$ cat src/rtl/rcb_led_pkg.sv
// rcb_led_pkg -- shared definitions for the LED/status indicator controller.
//   LED_OFF/LED_ON/LED_BLINK/LED_BURST : 2-bit channel mode encoding (cfg_mode)
//   PULSE/GAP                          : burst sub-state encoding
//   LED_DEF_HALF                       : default half-period after reset (0.5 s in 1 us ticks)
//   max2                               : elaboration-time helper for counter sizing
// Optional build macro used by the other files: RCB_LED_PWM_EN.
package rcb_led_pkg;

   typedef enum logic [1:0] {
      LED_OFF   = 2'd0,
      LED_ON    = 2'd1,
      LED_BLINK = 2'd2,
      LED_BURST = 2'd3
   } led_mode_e;

   typedef enum logic {
      PULSE = 1'b0,
      GAP   = 1'b1
   } burst_st_e;

   localparam logic [23:0] LED_DEF_HALF = 24'd500000;

   function automatic int max2(input int a, input int b);
      return (a > b) ? a : b;
   endfunction

endpackage

$ cat src/rtl/rcb_led_chan.sv
// rcb_led_chan -- one LED channel: mode/half registers, half-period counter,
// burst sequencer and (with RCB_LED_PWM_EN defined) a duty-cycle gate.
// Ports:
//   clk_100m, rst_n : clock, async active-low reset
//   i_tick          : shared 1 us tick (one cycle wide)
//   i_wr            : config write aimed at this channel (already decoded)
//   i_mode, i_half  : new mode and half-period (half 0 is stored as 1)
//   i_duty          : (RCB_LED_PWM_EN) new duty value
//   i_pwm_nxt       : (RCB_LED_PWM_EN) value the shared PWM counter takes next edge
//   o_led           : LED output, active-high
module rcb_led_chan
   import rcb_led_pkg::*;
#(
   parameter int               CNT_W     = 24,
   parameter logic [CNT_W-1:0] DEF_HALF  = CNT_W'(LED_DEF_HALF),
   parameter int               BURST_LEN = 3,
   parameter int               BURST_GAP = 4
)(
   input  logic             clk_100m,
   input  logic             rst_n,
   input  logic             i_tick,
   input  logic             i_wr,
   input  logic [1:0]       i_mode,
   input  logic [CNT_W-1:0] i_half,
`ifdef RCB_LED_PWM_EN
   input  logic [7:0]       i_duty,
   input  logic [7:0]       i_pwm_nxt,
`endif
   output logic             o_led
);

   // r_seq counts toggles in PULSE and elapsed half-periods in GAP
   localparam int               SEQ_W    = $clog2(max2(2*BURST_LEN, BURST_GAP) + 1);
   localparam logic [SEQ_W-1:0] TGL_LAST = SEQ_W'(2*BURST_LEN - 1);
   localparam logic [SEQ_W-1:0] GAP_LAST = SEQ_W'(BURST_GAP - 1);

   led_mode_e        r_mode;
   burst_st_e        r_bst;
   logic [CNT_W-1:0] r_half;
   logic [CNT_W-1:0] r_cnt;
   logic [SEQ_W-1:0] r_seq;
   logic             r_pat;
   logic             w_wrap;

   assign w_wrap = (r_cnt == r_half - CNT_W'(1));

   // A write takes priority over a coincident tick, so the tick is dropped.
   always_ff @(posedge clk_100m or negedge rst_n) begin
      if (!rst_n) begin
         r_mode <= LED_BLINK;
         r_half <= DEF_HALF;
         r_cnt  <= '0;
         r_bst  <= PULSE;
         r_seq  <= '0;
         r_pat  <= 1'b0;
      end else if (i_wr) begin
         r_mode <= led_mode_e'(i_mode);
         r_half <= (i_half == '0) ? CNT_W'(1) : i_half;
         r_cnt  <= '0;
         r_bst  <= PULSE;
         r_seq  <= '0;
         r_pat  <= (led_mode_e'(i_mode) == LED_ON);
      end else if (i_tick && (r_mode == LED_BLINK || r_mode == LED_BURST)) begin
         if (!w_wrap) begin
            r_cnt <= r_cnt + CNT_W'(1);
         end else begin
            r_cnt <= '0;
            if (r_mode == LED_BLINK) begin
               r_pat <= ~r_pat;
            end else if (r_bst == PULSE) begin
               r_pat <= ~r_pat;
               // last toggle of the burst leaves the LED low and opens the gap
               if (r_seq == TGL_LAST) begin
                  r_bst <= GAP;
                  r_seq <= '0;
               end else begin
                  r_seq <= r_seq + SEQ_W'(1);
               end
            end else begin
               if (r_seq == GAP_LAST) begin
                  r_bst <= PULSE;
                  r_seq <= '0;
               end else begin
                  r_seq <= r_seq + SEQ_W'(1);
               end
            end
         end
      end
   end

`ifdef RCB_LED_PWM_EN
   logic [7:0] r_duty;
   logic       r_pwm_on;

   // Gate is computed against next-cycle counter/duty so it lines up with r_pat.
   always_ff @(posedge clk_100m or negedge rst_n) begin
      if (!rst_n) begin
         r_duty   <= 8'hFF;
         r_pwm_on <= 1'b1;
      end else begin
         if (i_wr) r_duty <= i_duty;
         r_pwm_on <= (i_pwm_nxt < (i_wr ? i_duty : r_duty));
      end
   end

   assign o_led = r_pat & r_pwm_on;
`else
   assign o_led = r_pat;
`endif

endmodule

$ cat src/rtl/rcb_led_ctrl.sv
// rcb_led_ctrl -- multi-channel LED/status indicator controller.
// Holds the 1 us prescaler, config decode, cfg_err and (optionally) the shared
// PWM counter; per-channel pattern logic lives in rcb_led_chan.
// Build macro: RCB_LED_PWM_EN adds cfg_duty and per-channel duty gating.
// Ports:
//   clk_100m, rst_n : 100 MHz clock, async active-low reset
//   cfg_wr          : one-cycle config strobe
//   cfg_ch          : target channel index
//   cfg_mode        : 0 OFF, 1 ON, 2 BLINK, 3 BURST
//   cfg_half        : half-period in ticks (0 behaves as 1)
//   cfg_duty        : (RCB_LED_PWM_EN) duty, 8'hFF = 255/256 on
//   cfg_err         : one-cycle pulse on a write to a nonexistent channel
//   tick_1us        : prescaler tick, one cycle wide
//   led             : registered LED outputs, active-high
module rcb_led_ctrl
   import rcb_led_pkg::*;
#(
   parameter int               NUM_CH    = 4,
   parameter int               CNT_W     = 24,
   parameter int               PRESCALE  = 100,
   parameter logic [CNT_W-1:0] DEF_HALF  = CNT_W'(LED_DEF_HALF),
   parameter int               BURST_LEN = 3,
   parameter int               BURST_GAP = 4
)(
   input  logic              clk_100m,
   input  logic              rst_n,
   input  logic              cfg_wr,
   input  logic [3:0]        cfg_ch,
   input  logic [1:0]        cfg_mode,
   input  logic [CNT_W-1:0]  cfg_half,
`ifdef RCB_LED_PWM_EN
   input  logic [7:0]        cfg_duty,
`endif
   output logic              cfg_err,
   output logic              tick_1us,
   output logic [NUM_CH-1:0] led
);

   localparam int               PRE_W    = $clog2(PRESCALE);
   localparam logic [PRE_W-1:0] PRE_LAST = PRE_W'(PRESCALE - 1);
   localparam logic [4:0]       NUM_CH_V = 5'(NUM_CH);

   logic [PRE_W-1:0] r_pre;
   logic             r_tick;
   logic             r_err;
   logic             w_ch_ok;

   assign w_ch_ok = ({1'b0, cfg_ch} < NUM_CH_V);

   always_ff @(posedge clk_100m or negedge rst_n) begin
      if (!rst_n) begin
         r_pre  <= '0;
         r_tick <= 1'b0;
         r_err  <= 1'b0;
      end else begin
         r_tick <= (r_pre == PRE_LAST);
         r_pre  <= (r_pre == PRE_LAST) ? '0 : r_pre + PRE_W'(1);
         r_err  <= cfg_wr & ~w_ch_ok;
      end
   end

   assign tick_1us = r_tick;
   assign cfg_err  = r_err;

`ifdef RCB_LED_PWM_EN
   logic [7:0] r_pwm;
   logic [7:0] w_pwm_nxt;

   assign w_pwm_nxt = r_pwm + 8'd1;

   always_ff @(posedge clk_100m or negedge rst_n) begin
      if (!rst_n) r_pwm <= 8'd0;
      else        r_pwm <= w_pwm_nxt;
   end
`endif

   for (genvar g = 0; g < NUM_CH; g++) begin : g_ch
      logic w_wr;

      assign w_wr = cfg_wr & w_ch_ok & (cfg_ch == 4'(g));

      rcb_led_chan #(
         .CNT_W     (CNT_W),
         .DEF_HALF  (DEF_HALF),
         .BURST_LEN (BURST_LEN),
         .BURST_GAP (BURST_GAP)
      ) u_chan (
         .clk_100m  (clk_100m),
         .rst_n     (rst_n),
         .i_tick    (r_tick),
         .i_wr      (w_wr),
         .i_mode    (cfg_mode),
         .i_half    (cfg_half),
`ifdef RCB_LED_PWM_EN
         .i_duty    (cfg_duty),
         .i_pwm_nxt (w_pwm_nxt),
`endif
         .o_led     (led[g])
      );
   end

endmodule
$ cat config.mk
export PLATFORM = asap7
export DESIGN_NAME = rcb_led_ctrl
export DESIGN_NICKNAME = d
export VERILOG_FILES = /design/src/rtl/rcb_led_pkg.sv /design/src/rtl/rcb_led_chan.sv /design/src/rtl/rcb_led_ctrl.sv
export SDC_FILE = /design/constraint.sdc
export NUM_CORES = 1
export LEC_CHECK = 0
export BUFFER_PORTS_ARGS = -buffer_cell BUFx2_ASAP7_75t_R
export CORE_ASPECT_RATIO = 0.6
export CORE_MARGIN = 0.5
export CORE_UTILIZATION = 60
export CORNER = BC
export CTS_CLUSTER_SIZE = 20
export DETAILED_ROUTE_END_ITERATION = 8
export HOLD_SLACK_MARGIN = 5.0
export PLACE_DENSITY_LB_ADDON = 0.25
export SLEW_MARGIN = 5
export SYNTH_ARGS = -nofsm -noshare
export SYNTH_HDL_FRONTEND = slang
export SYNTH_SLANG_ARGS = --single-unit
$ cat constraint.sdc
# times in ps, capacitances in fF
create_clock -name clk_100m -period 465 [get_ports clk_100m]
set_input_delay 46.5 -clock clk_100m [delete_from_list [all_inputs] [get_ports clk_100m]]
set_output_delay 46.5 -clock clk_100m [all_outputs]
set_load 5 [all_outputs]
==> metrics.txt, run 1 <==
result of the run=completed; worst-case setup slack after placement=84.1 ps; M2 track utilization from global routing=between 30% and 40%; critical path type=reg2reg; routed vias/inst=8.38; endpoint of the worst register-to-register path=g_ch[3].u_chan.r_cnt[4]$_DFFE_PN0P_; data arrival at the endpoint of the critical path=around 460 ps; starting density of the core=60.9%; area of the die=431 µm²; number of hold violations in the final report=0; R2R cell count=9; number of remaining DRC errors=0; distinct cell type count after synthesis=41; cell area after layout=around 250 µm²; total power per unit cell area=7670 mW/mm²; number of inserted filler cells in the final layout=1970; largest buffer count on any clock path=3; Cell Area, Synth=~230 µm²; H-tree Lvls=1; Worst Tran Pin Value=between 200 and 300 ps; number of design-rule violations left by the first detailed-router iteration=615; leakage power total=around 130 nW; average footprint of a synthesized cell=roughly 0.13 µm²; signed area change from the synthesized netlist to the final layout=7.75%; sum of overflow across all layers after global routing=0; WL per Instance=2.39 µm; post-CTS repair timing setup buffer count=0; number of input and output port buffers inserted=38; warning count from the yosys run=1; setup slack, reg-to-reg=75 ps; die outline height=16.3 µm; routability cong.=0.583; Hold/Removal Path Class=in2async; worst skew pair latency=a little under 70 ps; kind of launch point of the worst setup path=flip-flop; instance count of the mapped netlist=around 1700; TritonCTS clock tree=done; number of sinks on the clock net=roughly 230; overall die width=26.5 µm; required arrival time at the worst endpoint=between 500 and 600 ps; count of pins on the block boundary=39; overall power=1.93 mW; Max Slew Vio Count=0; total negative setup slack=0 ps; number of global-route vias before repair=15300; layer with the highest usage=M2; share of post-route cells with drive strength above 1=24.6%; number of failing setup endpoints in the final timing report=0; area post-placement=about 240 µm²; total inserted antenna cells=0; unrepaired setup endpoints after global routing=no; Hold WS=5.76 ps; leading cell types in the layout, fill and taps excluded=229 x DFFASRHQNx1_ASAP7_75t_R, 229 x TIEHIx1_ASAP7_75t_R, 182 x AO21x1_ASAP7_75t_R; wire length of the first global-routing pass=7.87 mm; total via count after detailed routing=17700; nets@finish=2005; GR Util All Layers=14.0%; CTS clock-pin slew for the worst setup and hold paths=15 ps; Max FO, Critical Path=25; number of storage elements in the synthesis netlist=229; source of the worst register-to-register timing path=g_ch[3].u_chan.r_half[0]$_DFFE_PN0P_; core box area=384 µm²; overall routed net length=5.05 mm; post-route fraction of the period consumed by the critical path=83.9%; first drt pass iteration count=6; GR Layer Usage M4=around 3.8%; clock buffers created by TritonCTS=15; Max-Slew Margin vs Limit=14.0%; nature of the critical path endpoint=flip-flop; grt M3 use=about a quarter; shortest period the worst path allows=~400 ps; share of synthesized area occupied by flip-flops and latches=37.2%; Max-Cap Viols=0; Max Clock Freq=2560 MHz; VDD IR-drop max=3.75 mV; worst setup slack after layout=about 75 ps; worst clock skew=around 7 ps; cell row count=56; clock root buffer master=BUFx8_ASAP7_75t_R; placed wire-length estimate=around 3.7 mm; pin count of the biggest net entering global routing=a little over 80; number of nets still failing antenna checks after routing=0
[cell type report]
class | instances | area (µm²) | share of cell area, %
Clock buffer | 16 | 4.45 | 1.77
Tap cell | 141 | 4.11 | 1.63
Tie cell | 229 | 10.0 | 3.98
Clock inverter | 2 | 0.496 | 0.197
Inverter | 180 | 7.87 | 3.13
Sequential cell | 229 | 86.8 | 34.5
Timing Repair Buffer | 80 | 6.17 | 2.45
Multi-Input combinational cell | 1237 | 132 | 52.3
[worst max path at each step]
stage / endpoint / cells after the start / startpoint / slack (ps)
6_report: g_ch[3].u_chan.r_cnt[4]$_DFFE_PN0P_ / 9 / g_ch[3].u_chan.r_half[0]$_DFFE_PN0P_ / 75
2_1_floorplan: g_ch[2].u_chan.r_seq[0]$_DFFE_PN0P_ / 10 / g_ch[2].u_chan.r_half[1]$_DFFE_PN0P_ / 148
3_5_place_dp: g_ch[3].u_chan.r_cnt[4]$_DFFE_PN0P_ / 9 / g_ch[3].u_chan.r_half[0]$_DFFE_PN0P_ / 84
5_1_grt: g_ch[3].u_chan.r_cnt[4]$_DFFE_PN0P_ / 9 / g_ch[3].u_chan.r_half[0]$_DFFE_PN0P_ / 66
4_1_cts: g_ch[3].u_chan.r_cnt[4]$_DFFE_PN0P_ / 9 / g_ch[3].u_chan.r_half[0]$_DFFE_PN0P_ / 83
3_3_place_gp: g_ch[3].u_chan.r_cnt[4]$_DFFE_PN0P_ / 9 / g_ch[3].u_chan.r_half[0]$_DFFE_PN0P_ / 88
[timing repair]
item / in CTS / in global routing
hold buffers: 20 / 6
gates resized for setup: 0 / 0
endpoints found under the hold margin: 61 / 13
[cell families (layout without fill, tap and decap cells)]
| group | count (synthesis) | count (layout) | synth area share [%] |
|---|---|---|---|
| flip-flops | 229 | 229 | 37.2 |
| AO/OA/AOI/OAI | 446 | 446 | 20.8 |
| AND/OR/NAND/NOR | 676 | 676 | 27.7 |
| buffers and inverters | 272 | 278 | 6.41 |
| other | 1 | 229 | 0.0187 |
| XOR/XNOR | 115 | 115 | 7.90 |
[power by group]
| group | internal, mW | switching, mW |
|---|---|---|
| logic | 0.326 | 0.277 |
| registers | 0.638 | 0.142 |
| clock network | 0.273 | 0.272 |
[sequential cells by signal, summed over array words and instances (netlist names)]
register            flops
g_ch.u_chan.o_led       4
g_ch.u_chan.r_seq      12
cfg_err                 1
r_pre                   7
g_ch.u_chan.r_bst       4
g_ch.u_chan.r_cnt      96
g_ch.u_chan.r_mode      8
tick_1us                1
g_ch.u_chan.r_half     96
[through the flow]
stage | cells | utilization (%)
after detailed placement | 2070 | 63.8
after global placement | 2070 | 63.8
after floorplan | 1967 | -
after global routing | 2114 | 65.6
after CTS | 2108 | 65.5
final | 2114 | 65.6
[worst max-delay path, stage by stage, from the launching register on]
cell and delay [ps]:
DFFASRHQNx1_ASAP7_75t_R 53, AND4x1_ASAP7_75t_R 50, AND3x1_ASAP7_75t_R 46, AND4x1_ASAP7_75t_R 32, XNOR2x2_ASAP7_75t_R 26, AND2x2_ASAP7_75t_R 14, OR4x1_ASAP7_75t_R 73, BUFx3_ASAP7_75t_R 39
AO32x1_ASAP7_75t_R 22, AO22x1_ASAP7_75t_R 20
[cells in the mapped netlist]
cell                       n  area [µm²]
AO22x1_ASAP7_75t_R        14        1.84
BUFx3_ASAP7_75t_R          4       0.350
OR2x2_ASAP7_75t_R         28        2.45
XOR2x2_ASAP7_75t_R        28        4.49
OA22x2_ASAP7_75t_R         4       0.583
OA21x2_ASAP7_75t_R        71        7.25
BUFx2_ASAP7_75t_R         83        6.05
AO21x1_ASAP7_75t_R       182        15.9
OAI22x1_ASAP7_75t_R        5       0.729
NOR3x1_ASAP7_75t_R        11        1.76
XNOR2x2_ASAP7_75t_R       87        14.0
TIEHIx1_ASAP7_75t_R        1      0.0437
AND3x1_ASAP7_75t_R       122        10.7
AND2x2_ASAP7_75t_R        92        8.05
OA211x2_ASAP7_75t_R       58        6.77
BUFx4f_ASAP7_75t_R         1       0.117
AO211x2_ASAP7_75t_R        2       0.467
AO32x1_ASAP7_75t_R        24        2.80
NAND3x1_ASAP7_75t_R       17        2.73
AO21x2_ASAP7_75t_R         1       0.102
OR4x1_ASAP7_75t_R         31        3.16
AOI21x1_ASAP7_75t_R       31        3.62
OR5x1_ASAP7_75t_R         29        3.38
NAND2x1_ASAP7_75t_R       47        4.11
NOR2x1_ASAP7_75t_R       128        11.2
DFFASRHQNx1_ASAP7_75t_R  229        86.8
BUFx6f_ASAP7_75t_R         4       0.583
OR3x2_ASAP7_75t_R          1       0.102
AO221x1_ASAP7_75t_R        5       0.729
AND4x1_ASAP7_75t_R        64        6.53
OA222x2_ASAP7_75t_R        2       0.350
AND4x2_ASAP7_75t_R         1       0.117
AO31x2_ASAP7_75t_R         9        2.10
OA31x2_ASAP7_75t_R         3       0.656
AOI211x1_ASAP7_75t_R       4       0.700
INVx1_ASAP7_75t_R        180        7.87
OAI21x1_ASAP7_75t_R       28        3.27
AND5x2_ASAP7_75t_R         1       0.292
AND5x1_ASAP7_75t_R        38        4.43
OR3x1_ASAP7_75t_R         66        5.77
AOI221x1_ASAP7_75t_R       3       0.612
[metal layers]
metal,up-vias,wire length [µm]
M1,6408,-
M2,9817,1840
M3,1403,2340
M4,75,772
M5,15,70
M6,2,24
M7,-,0
Power figures use the tool's default switching activity.
==> run 2, diff against run 1 <==
--- a/config.mk
+++ b/config.mk
@@ -8,7 +8,7 @@
 export BUFFER_PORTS_ARGS = -buffer_cell BUFx2_ASAP7_75t_R
 export CORE_ASPECT_RATIO = 0.6
 export CORE_MARGIN = 0.5
-export CORE_UTILIZATION = 60
+export CORE_UTILIZATION = 57
 export CORNER = BC
 export CTS_CLUSTER_SIZE = 20
 export DETAILED_ROUTE_END_ITERATION = 8
==> constraint.sdc (replaced) <==
# times in ps, capacitances in fF
create_clock -name clk_100m -period 310 [get_ports clk_100m]
set_input_delay 31 -clock clk_100m [delete_from_list [all_inputs] [get_ports clk_100m]]
set_output_delay 31 -clock clk_100m [all_outputs]
set_load 5 [all_outputs]
==> metrics.txt, run 2 (synthesis gave the netlist of run 1 again) <==
number of nets still failing antenna checks after routing=0 (unchanged); H-tree Lvls=1 (unchanged); count of pins on the block boundary=39 (unchanged); Max Slew Vio Count=0 (unchanged); worst setup slack after layout=-1.34 ps (-76.3 ps); M2 routed wirelength after detailed routing=1.96 mm (+6.8%); utilization after layout=66.3% (+0.72 points); GR Util All Layers=14.3% (+0.36 points); result of the run=finished, violations left; TritonCTS clock tree=done; number of failing setup endpoints in the final timing report=2 (+2); Hold/Removal Path Class=in2reg; clock root buffer master=BUFx8_ASAP7_75t_R; total power per unit cell area=11300 mW/mm² (+48%); R2R cell count=10 (+1); endpoint of the most critical setup path=g_ch[0].u_chan.r_bst$_DFFE_PN0P_; required arrival time at the worst endpoint=364 ps (-166 ps); number of input and output port buffers inserted=38 (unchanged); endpoint of the worst register-to-register path=g_ch[0].u_chan.r_bst$_DFFE_PN0P_; worst skew pair latency=65 ps (-4 ps); worst clock skew=5.89 ps (-0.972 ps); pin count of the biggest net entering global routing=52 (-37%); share of post-route cells with drive strength above 1=30.5% (+5.9 points); number of hold violations in the final report=0 (unchanged); nature of the critical path endpoint=flip-flop; Hold WS=6.22 ps (+0.463 ps); overall routed net length=5.49 mm (+8.8%); critical path type=reg2reg; core box area=401 µm² (+4.6%); total inserted antenna cells=0 (unchanged); source of the worst register-to-register timing path=g_ch[0].u_chan.r_half[2]$_DFFE_PN0P_; source of the critical timing path=g_ch[0].u_chan.r_half[2]$_DFFE_PN0P_; routability cong.=0.590 (+1.1%); shortest period the worst path allows=311 ps (-78.7 ps); placed wire-length estimate=3.90 mm (+6.6%); number of remaining DRC errors=0 (unchanged); starting density of the core=58.2% (-2.7 points); number of inserted filler cells in the final layout=2063 (+4.7%); length of routed M4 wiring=942 µm (+22%); largest buffer count on any clock path=3 (unchanged); routed vias/inst=8.15 (-2.8%); Max-Slew Margin vs Limit=41.0% (+27 points); unrepaired setup endpoints after global routing=yes; leading cell types in the layout, fill and taps excluded=229 x DFFASRHQNx1_ASAP7_75t_R, 229 x TIEHIx1_ASAP7_75t_R, 182 x AO21x1_ASAP7_75t_R; top flop regs=g_ch.u_chan.r_cnt x96, g_ch.u_chan.r_half x96, g_ch.u_chan.r_seq x12; number of design-rule violations left by the first detailed-router iteration=627 (+2.0%); total via count after detailed routing=18500 (+4.5%); first drt pass iteration count=6 (unchanged); CTS clock-pin slew for the worst setup and hold paths=14 ps (about the same); VDD IR-drop max=5.49 mV (+46%); leakage power total=150 nW (+12%); area of the die=452 µm² (+5.0%); number of global-route vias before repair=16000 (+4.1%); signed area change from the synthesized netlist to the final layout=13.9%; Max FO, Critical Path=7 (-72%); cell row count=57 (+1.8%); Max-Cap Viols=0 (unchanged); WL per Instance=2.42 µm (+1.2%); wire length of the first global-routing pass=8.37 mm (+6.3%); Worst Tran Pin Value=189 ps (-86.3 ps); post-route fraction of the period consumed by the critical path=100% (+17 points); sum of overflow across all layers after global routing=0 (unchanged); setup slack, reg-to-reg=-1 ps (-76 ps); clock buffers created by TritonCTS=15 (unchanged); uppermost metal layer occupied by signal nets=M6; die outline height=16.7 µm (+2.4%); kind of launch point of the worst setup path=flip-flop; failing checks=setup timing; overall die width=27.1 µm (+2.5%); Max Clock Freq=3210 MHz (+25%); number of sinks on the clock net=229 (unchanged); nets@finish=2163 (+7.9%); wire length on M3=2.50 mm (+6.7%); data arrival at the endpoint of the critical path=365 ps (-90 ps)
==> run 2: where the power goes <==
group          switching (mW)  total (mW)  internal (mW)
Sequential              0.140        1.10          0.957
Combinational           0.526        1.12          0.593
Clock                   0.395       0.796          0.401
Total                    1.06        3.01           1.95
==> run 2: worst min-delay path by stage <==
stage / start / to / cells past startpoint
after floorplan: rst_n / g_ch[0].u_chan.r_half[13]$_DFFE_PN1P_ / 0
after global placement: r_pre[0]$_DFF_PN0_ / r_pre[0]$_DFF_PN0_ / 0
after detailed placement: r_pre[0]$_DFF_PN0_ / r_pre[0]$_DFF_PN0_ / 0
after CTS: cfg_half[16] / g_ch[0].u_chan.r_half[16]$_DFFE_PN1P_ / 3
after global routing: cfg_half[16] / g_ch[3].u_chan.r_half[16]$_DFFE_PN1P_ / 3
final: cfg_half[0] / g_ch[3].u_chan.r_half[0]$_DFFE_PN0P_ / 4
==> run 2: layout make-up <==
type,count,area (µm²),share of cell area (%)
multi-input combinational,1238,132,49.8
timing repair buffer,237,20.1,7.56
tap,143,4.17,1.57
inverter,180,7.87,2.96
clock buffer,15,4.37,1.64
sequential,229,86.8,32.6
clock inverter,1,0.321,0.121
tie,229,10.0,3.76
==> run 2: timing repair <==
item / CTS / global route
endpoints found under the hold margin: 144 / 1
cloned: 0 / 2
gates resized for setup: 2 / 11
pin swaps: 1 / 7
setup endpoints to repair: 6 / 25
hold buffers: 59 / 1
setup buffers: 0 / 9
==> run 2: per-stage QoR <==
step	setup TNS [ps]	worst slack [ps]	total power, mW	area [µm²]	std cells
finish	-1.57	-1.34	3.01	266	2272
global route	-6.15	-2.40	3.09	266	2272
CTS	0	0.865	2.99	264	2260
detailed placement	0	0.940	2.18	255	2185
global placement	0	3.57	2.17	255	2185
floorplan	-8.77	-1.92	1.95	244	1967
==> run 2: worst max-delay path: stages, from the launching register on <==
cell and delay [ps]:
DFFASRHQNx1_ASAP7_75t_R 51, AND5x2_ASAP7_75t_R 37, AND5x2_ASAP7_75t_R 30, XNOR2x2_ASAP7_75t_R 27, OR5x1_ASAP7_75t_R 31, OR5x1_ASAP7_75t_R 26, OR5x2_ASAP7_75t_R 44, BUFx3_ASAP7_75t_R 20
BUFx3_ASAP7_75t_R 13, OAI21x1_ASAP7_75t_R 9, AOI21x1_ASAP7_75t_R 8
==> run 2: routing by layer <==
metal  up-vias  track usage (%)
M1        6725                -
M2       10200             38.6
M3        1479             26.3
M4          79             4.61
M5          10             1.10
M6           0            0.321
M7           -                0
==> run 3, diff against run 2 <==
--- a/config.mk
+++ b/config.mk
@@ -6,6 +6,7 @@
 export NUM_CORES = 1
 export LEC_CHECK = 0
 export BUFFER_PORTS_ARGS = -buffer_cell BUFx2_ASAP7_75t_R
+export CAP_MARGIN = 20
 export CORE_ASPECT_RATIO = 0.6
 export CORE_MARGIN = 0.5
 export CORE_UTILIZATION = 57
@@ -14,6 +15,7 @@
 export DETAILED_ROUTE_END_ITERATION = 8
 export HOLD_SLACK_MARGIN = 5.0
 export PLACE_DENSITY_LB_ADDON = 0.25
+export SETUP_SLACK_MARGIN = 10.0
 export SLEW_MARGIN = 5
 export SYNTH_ARGS = -nofsm -noshare
 export SYNTH_HDL_FRONTEND = slang
==> metrics.txt, run 3 (synthesis gave the netlist of run 1 again) <==
first drt pass iteration count=4 (-2); post-route fraction of the period consumed by the critical path=99.7% (-0.76 points); total inserted antenna cells=0 (unchanged); CTS clock-pin slew for the worst setup and hold paths=13 ps (about the same); total negative setup slack=0 ps (+1.57 ps); share of post-route cells with drive strength above 1=31.5% (+1.0 points); Max FO, Critical Path=7 (unchanged); number of design-rule violations left by the first detailed-router iteration=777 (+24%); kind of launch point of the worst setup path=flip-flop; VDD IR-drop max=5.52 mV (+0.57%); GR Util All Layers=14.8% (+0.44 points); area post-placement=255 µm² (about the same); die outline height=16.7 µm (unchanged); H-tree Lvls=1 (unchanged); routability cong.=0.614 (+4.1%); area of the die=452 µm² (unchanged); clock root buffer master=BUFx8_ASAP7_75t_R; Hold WS=7.53 ps (+1.31 ps); top flop regs=g_ch.u_chan.r_cnt x96, g_ch.u_chan.r_half x96, g_ch.u_chan.r_seq x12; routed vias/inst=8.27 (+1.5%); Cells after DPL=2181 (-0.18%); nets@finish=2180 (+0.79%); result of the run=completed; worst skew pair latency=65 ps (about the same); Max-Slew Margin vs Limit=61.2% (+20 points); leading cell types in the layout, fill and taps excluded=229 x DFFASRHQNx1_ASAP7_75t_R, 229 x TIEHIx1_ASAP7_75t_R, 182 x AO21x1_ASAP7_75t_R; number of hold violations in the final report=0 (unchanged); total power per unit cell area=11300 mW/mm² (-0.25%); utilization after layout=66.8% (+0.56 points); total via count after detailed routing=18900 (+2.2%); cell area after layout=268 µm² (+0.85%); number of failing setup endpoints in the final timing report=0 (-2); count of pins on the block boundary=39 (unchanged); worst clock skew=7.04 ps (+1.15 ps); Hold/Removal Path Class=in2reg; shortest period the worst path allows=309 ps (-2.37 ps); critical path type=reg2reg; required arrival time at the worst endpoint=356 ps (-8 ps); Max Clock Freq=3240 MHz (+0.77%); Worst Tran Pin Value=124 ps (-64.6 ps); placed wire-length estimate=4.03 mm (+3.2%); number of cells in the finished layout apart from fillers=2289 (+0.75%); signed area change from the synthesized netlist to the final layout=14.9%; Max-Cap Viols=0 (unchanged); unrepaired setup endpoints after global routing=yes; number of sinks on the clock net=229 (unchanged); overall routed net length=5.68 mm (+3.5%); number of global-route vias before repair=16000 (+0.48%); Max Slew Vio Count=0 (unchanged); TritonCTS clock tree=done; cell row count=57 (unchanged); wire length of the first global-routing pass=8.60 mm (+2.8%); WL per Instance=2.48 µm (+2.7%); largest buffer count on any clock path=3 (unchanged); number of input and output port buffers inserted=38 (unchanged); clock buffers created by TritonCTS=15 (unchanged); core box area=401 µm² (unchanged); sum of overflow across all layers after global routing=0 (unchanged); leakage power total=153 nW (+2.1%); nature of the critical path endpoint=flip-flop; pin count of the biggest net entering global routing=53 (+1.9%); number of nets still failing antenna checks after routing=0 (unchanged); number of remaining DRC errors=0 (unchanged); overall die width=27.1 µm (unchanged); starting density of the core=58.2% (unchanged); data arrival at the endpoint of the critical path=355 ps (-10 ps)
## run 3: cell count changes in the layout (fill, tap and decap cells not counted), sizes merged
| cell | change |
|---|---|
| AND4 | -1 |
| BUF | +18 |
## run 3: path summary, 6_finish.rpt
check / cells past startpoint / endpoint / start / slack (ps)
hold reg to reg: 0 / r_pre[0]$_DFF_PN0_ / r_pre[0]$_DFF_PN0_ / 38
max in group asynchronous: 4 / g_ch[1].u_chan.r_half[18]$_DFFE_PN1P_ / rst_n / 237
setup reg to reg: 8 / g_ch[0].u_chan.r_seq[2]$_DFFE_PN0P_ / g_ch[0].u_chan.r_half[0]$_DFFE_PN0P_ / 1
min in group asynchronous: 4 / g_ch[3].u_chan.r_cnt[12]$_DFFE_PN0P_ / rst_n / 11
setup / recovery: 8 / g_ch[0].u_chan.r_seq[2]$_DFFE_PN0P_ / g_ch[0].u_chan.r_half[0]$_DFFE_PN0P_ / 1
hold / removal: 3 / g_ch[0].u_chan.r_half[1]$_DFFE_PN0P_ / cfg_half[1] / 8
## run 3: metal layers
metal	wire, µm	global-route usage [%]
M7	0	0
M2	2070	41.8
M6	23	0.251
M4	1010	3.51
M3	2520	26.6
M5	52	0.928
## run 3: where the power goes
| part | internal [mW] | switching, mW | total (mW) |
|---|---|---|---|
| clock network | 0.400 | 0.394 | 0.794 |
| logic | 0.602 | 0.541 | 1.14 |
| registers | 0.956 | 0.135 | 1.09 |
## run 3: area by class of cell
class                      instances  area [µm²]
tie                              229        10.0
fill                            2091         133
clock inverter                     1       0.321
tap                              143        4.17
timing repair buffer             255        21.9
sequential                       229        86.8
multi-input combinational       1237         133
clock buffer                      15        4.37
inverter                         180        7.87
## run 3: repair_timing
| action | in CTS | in global routing |
|---|---|---|
| pin swaps | 5 | 27 |
| hold buffers | 62 | 0 |
| hold endpoints to repair | 110 | 0 |
| cloned | 0 | 3 |
| endpoints found under the setup margin | 61 | 69 |
| gates resized for setup | 7 | 16 |
| setup buffers | 10 | 17 |
## run 3: through the flow
step | total power [mW] | setup WS, ps
floorplan | 1.96 | 6.52
global placement | 2.17 | 2.17
detailed placement | 2.19 | -2.52
CTS | 3.00 | 4.31
global route | 3.11 | -1.41
finish | 3.03 | 1.03
## run 3: worst max-delay path, cell delays in order (launching register included)
cell and delay (ps):
DFFASRHQNx1_ASAP7_75t_R 50, AND5x2_ASAP7_75t_R 38, AND5x2_ASAP7_75t_R 30, XNOR2x2_ASAP7_75t_R 27, OR5x1_ASAP7_75t_R 33, OR5x1_ASAP7_75t_R 26
OR5x2_ASAP7_75t_R 43, OR4x1_ASAP7_75t_R 31, AOI21x1_ASAP7_75t_R 9
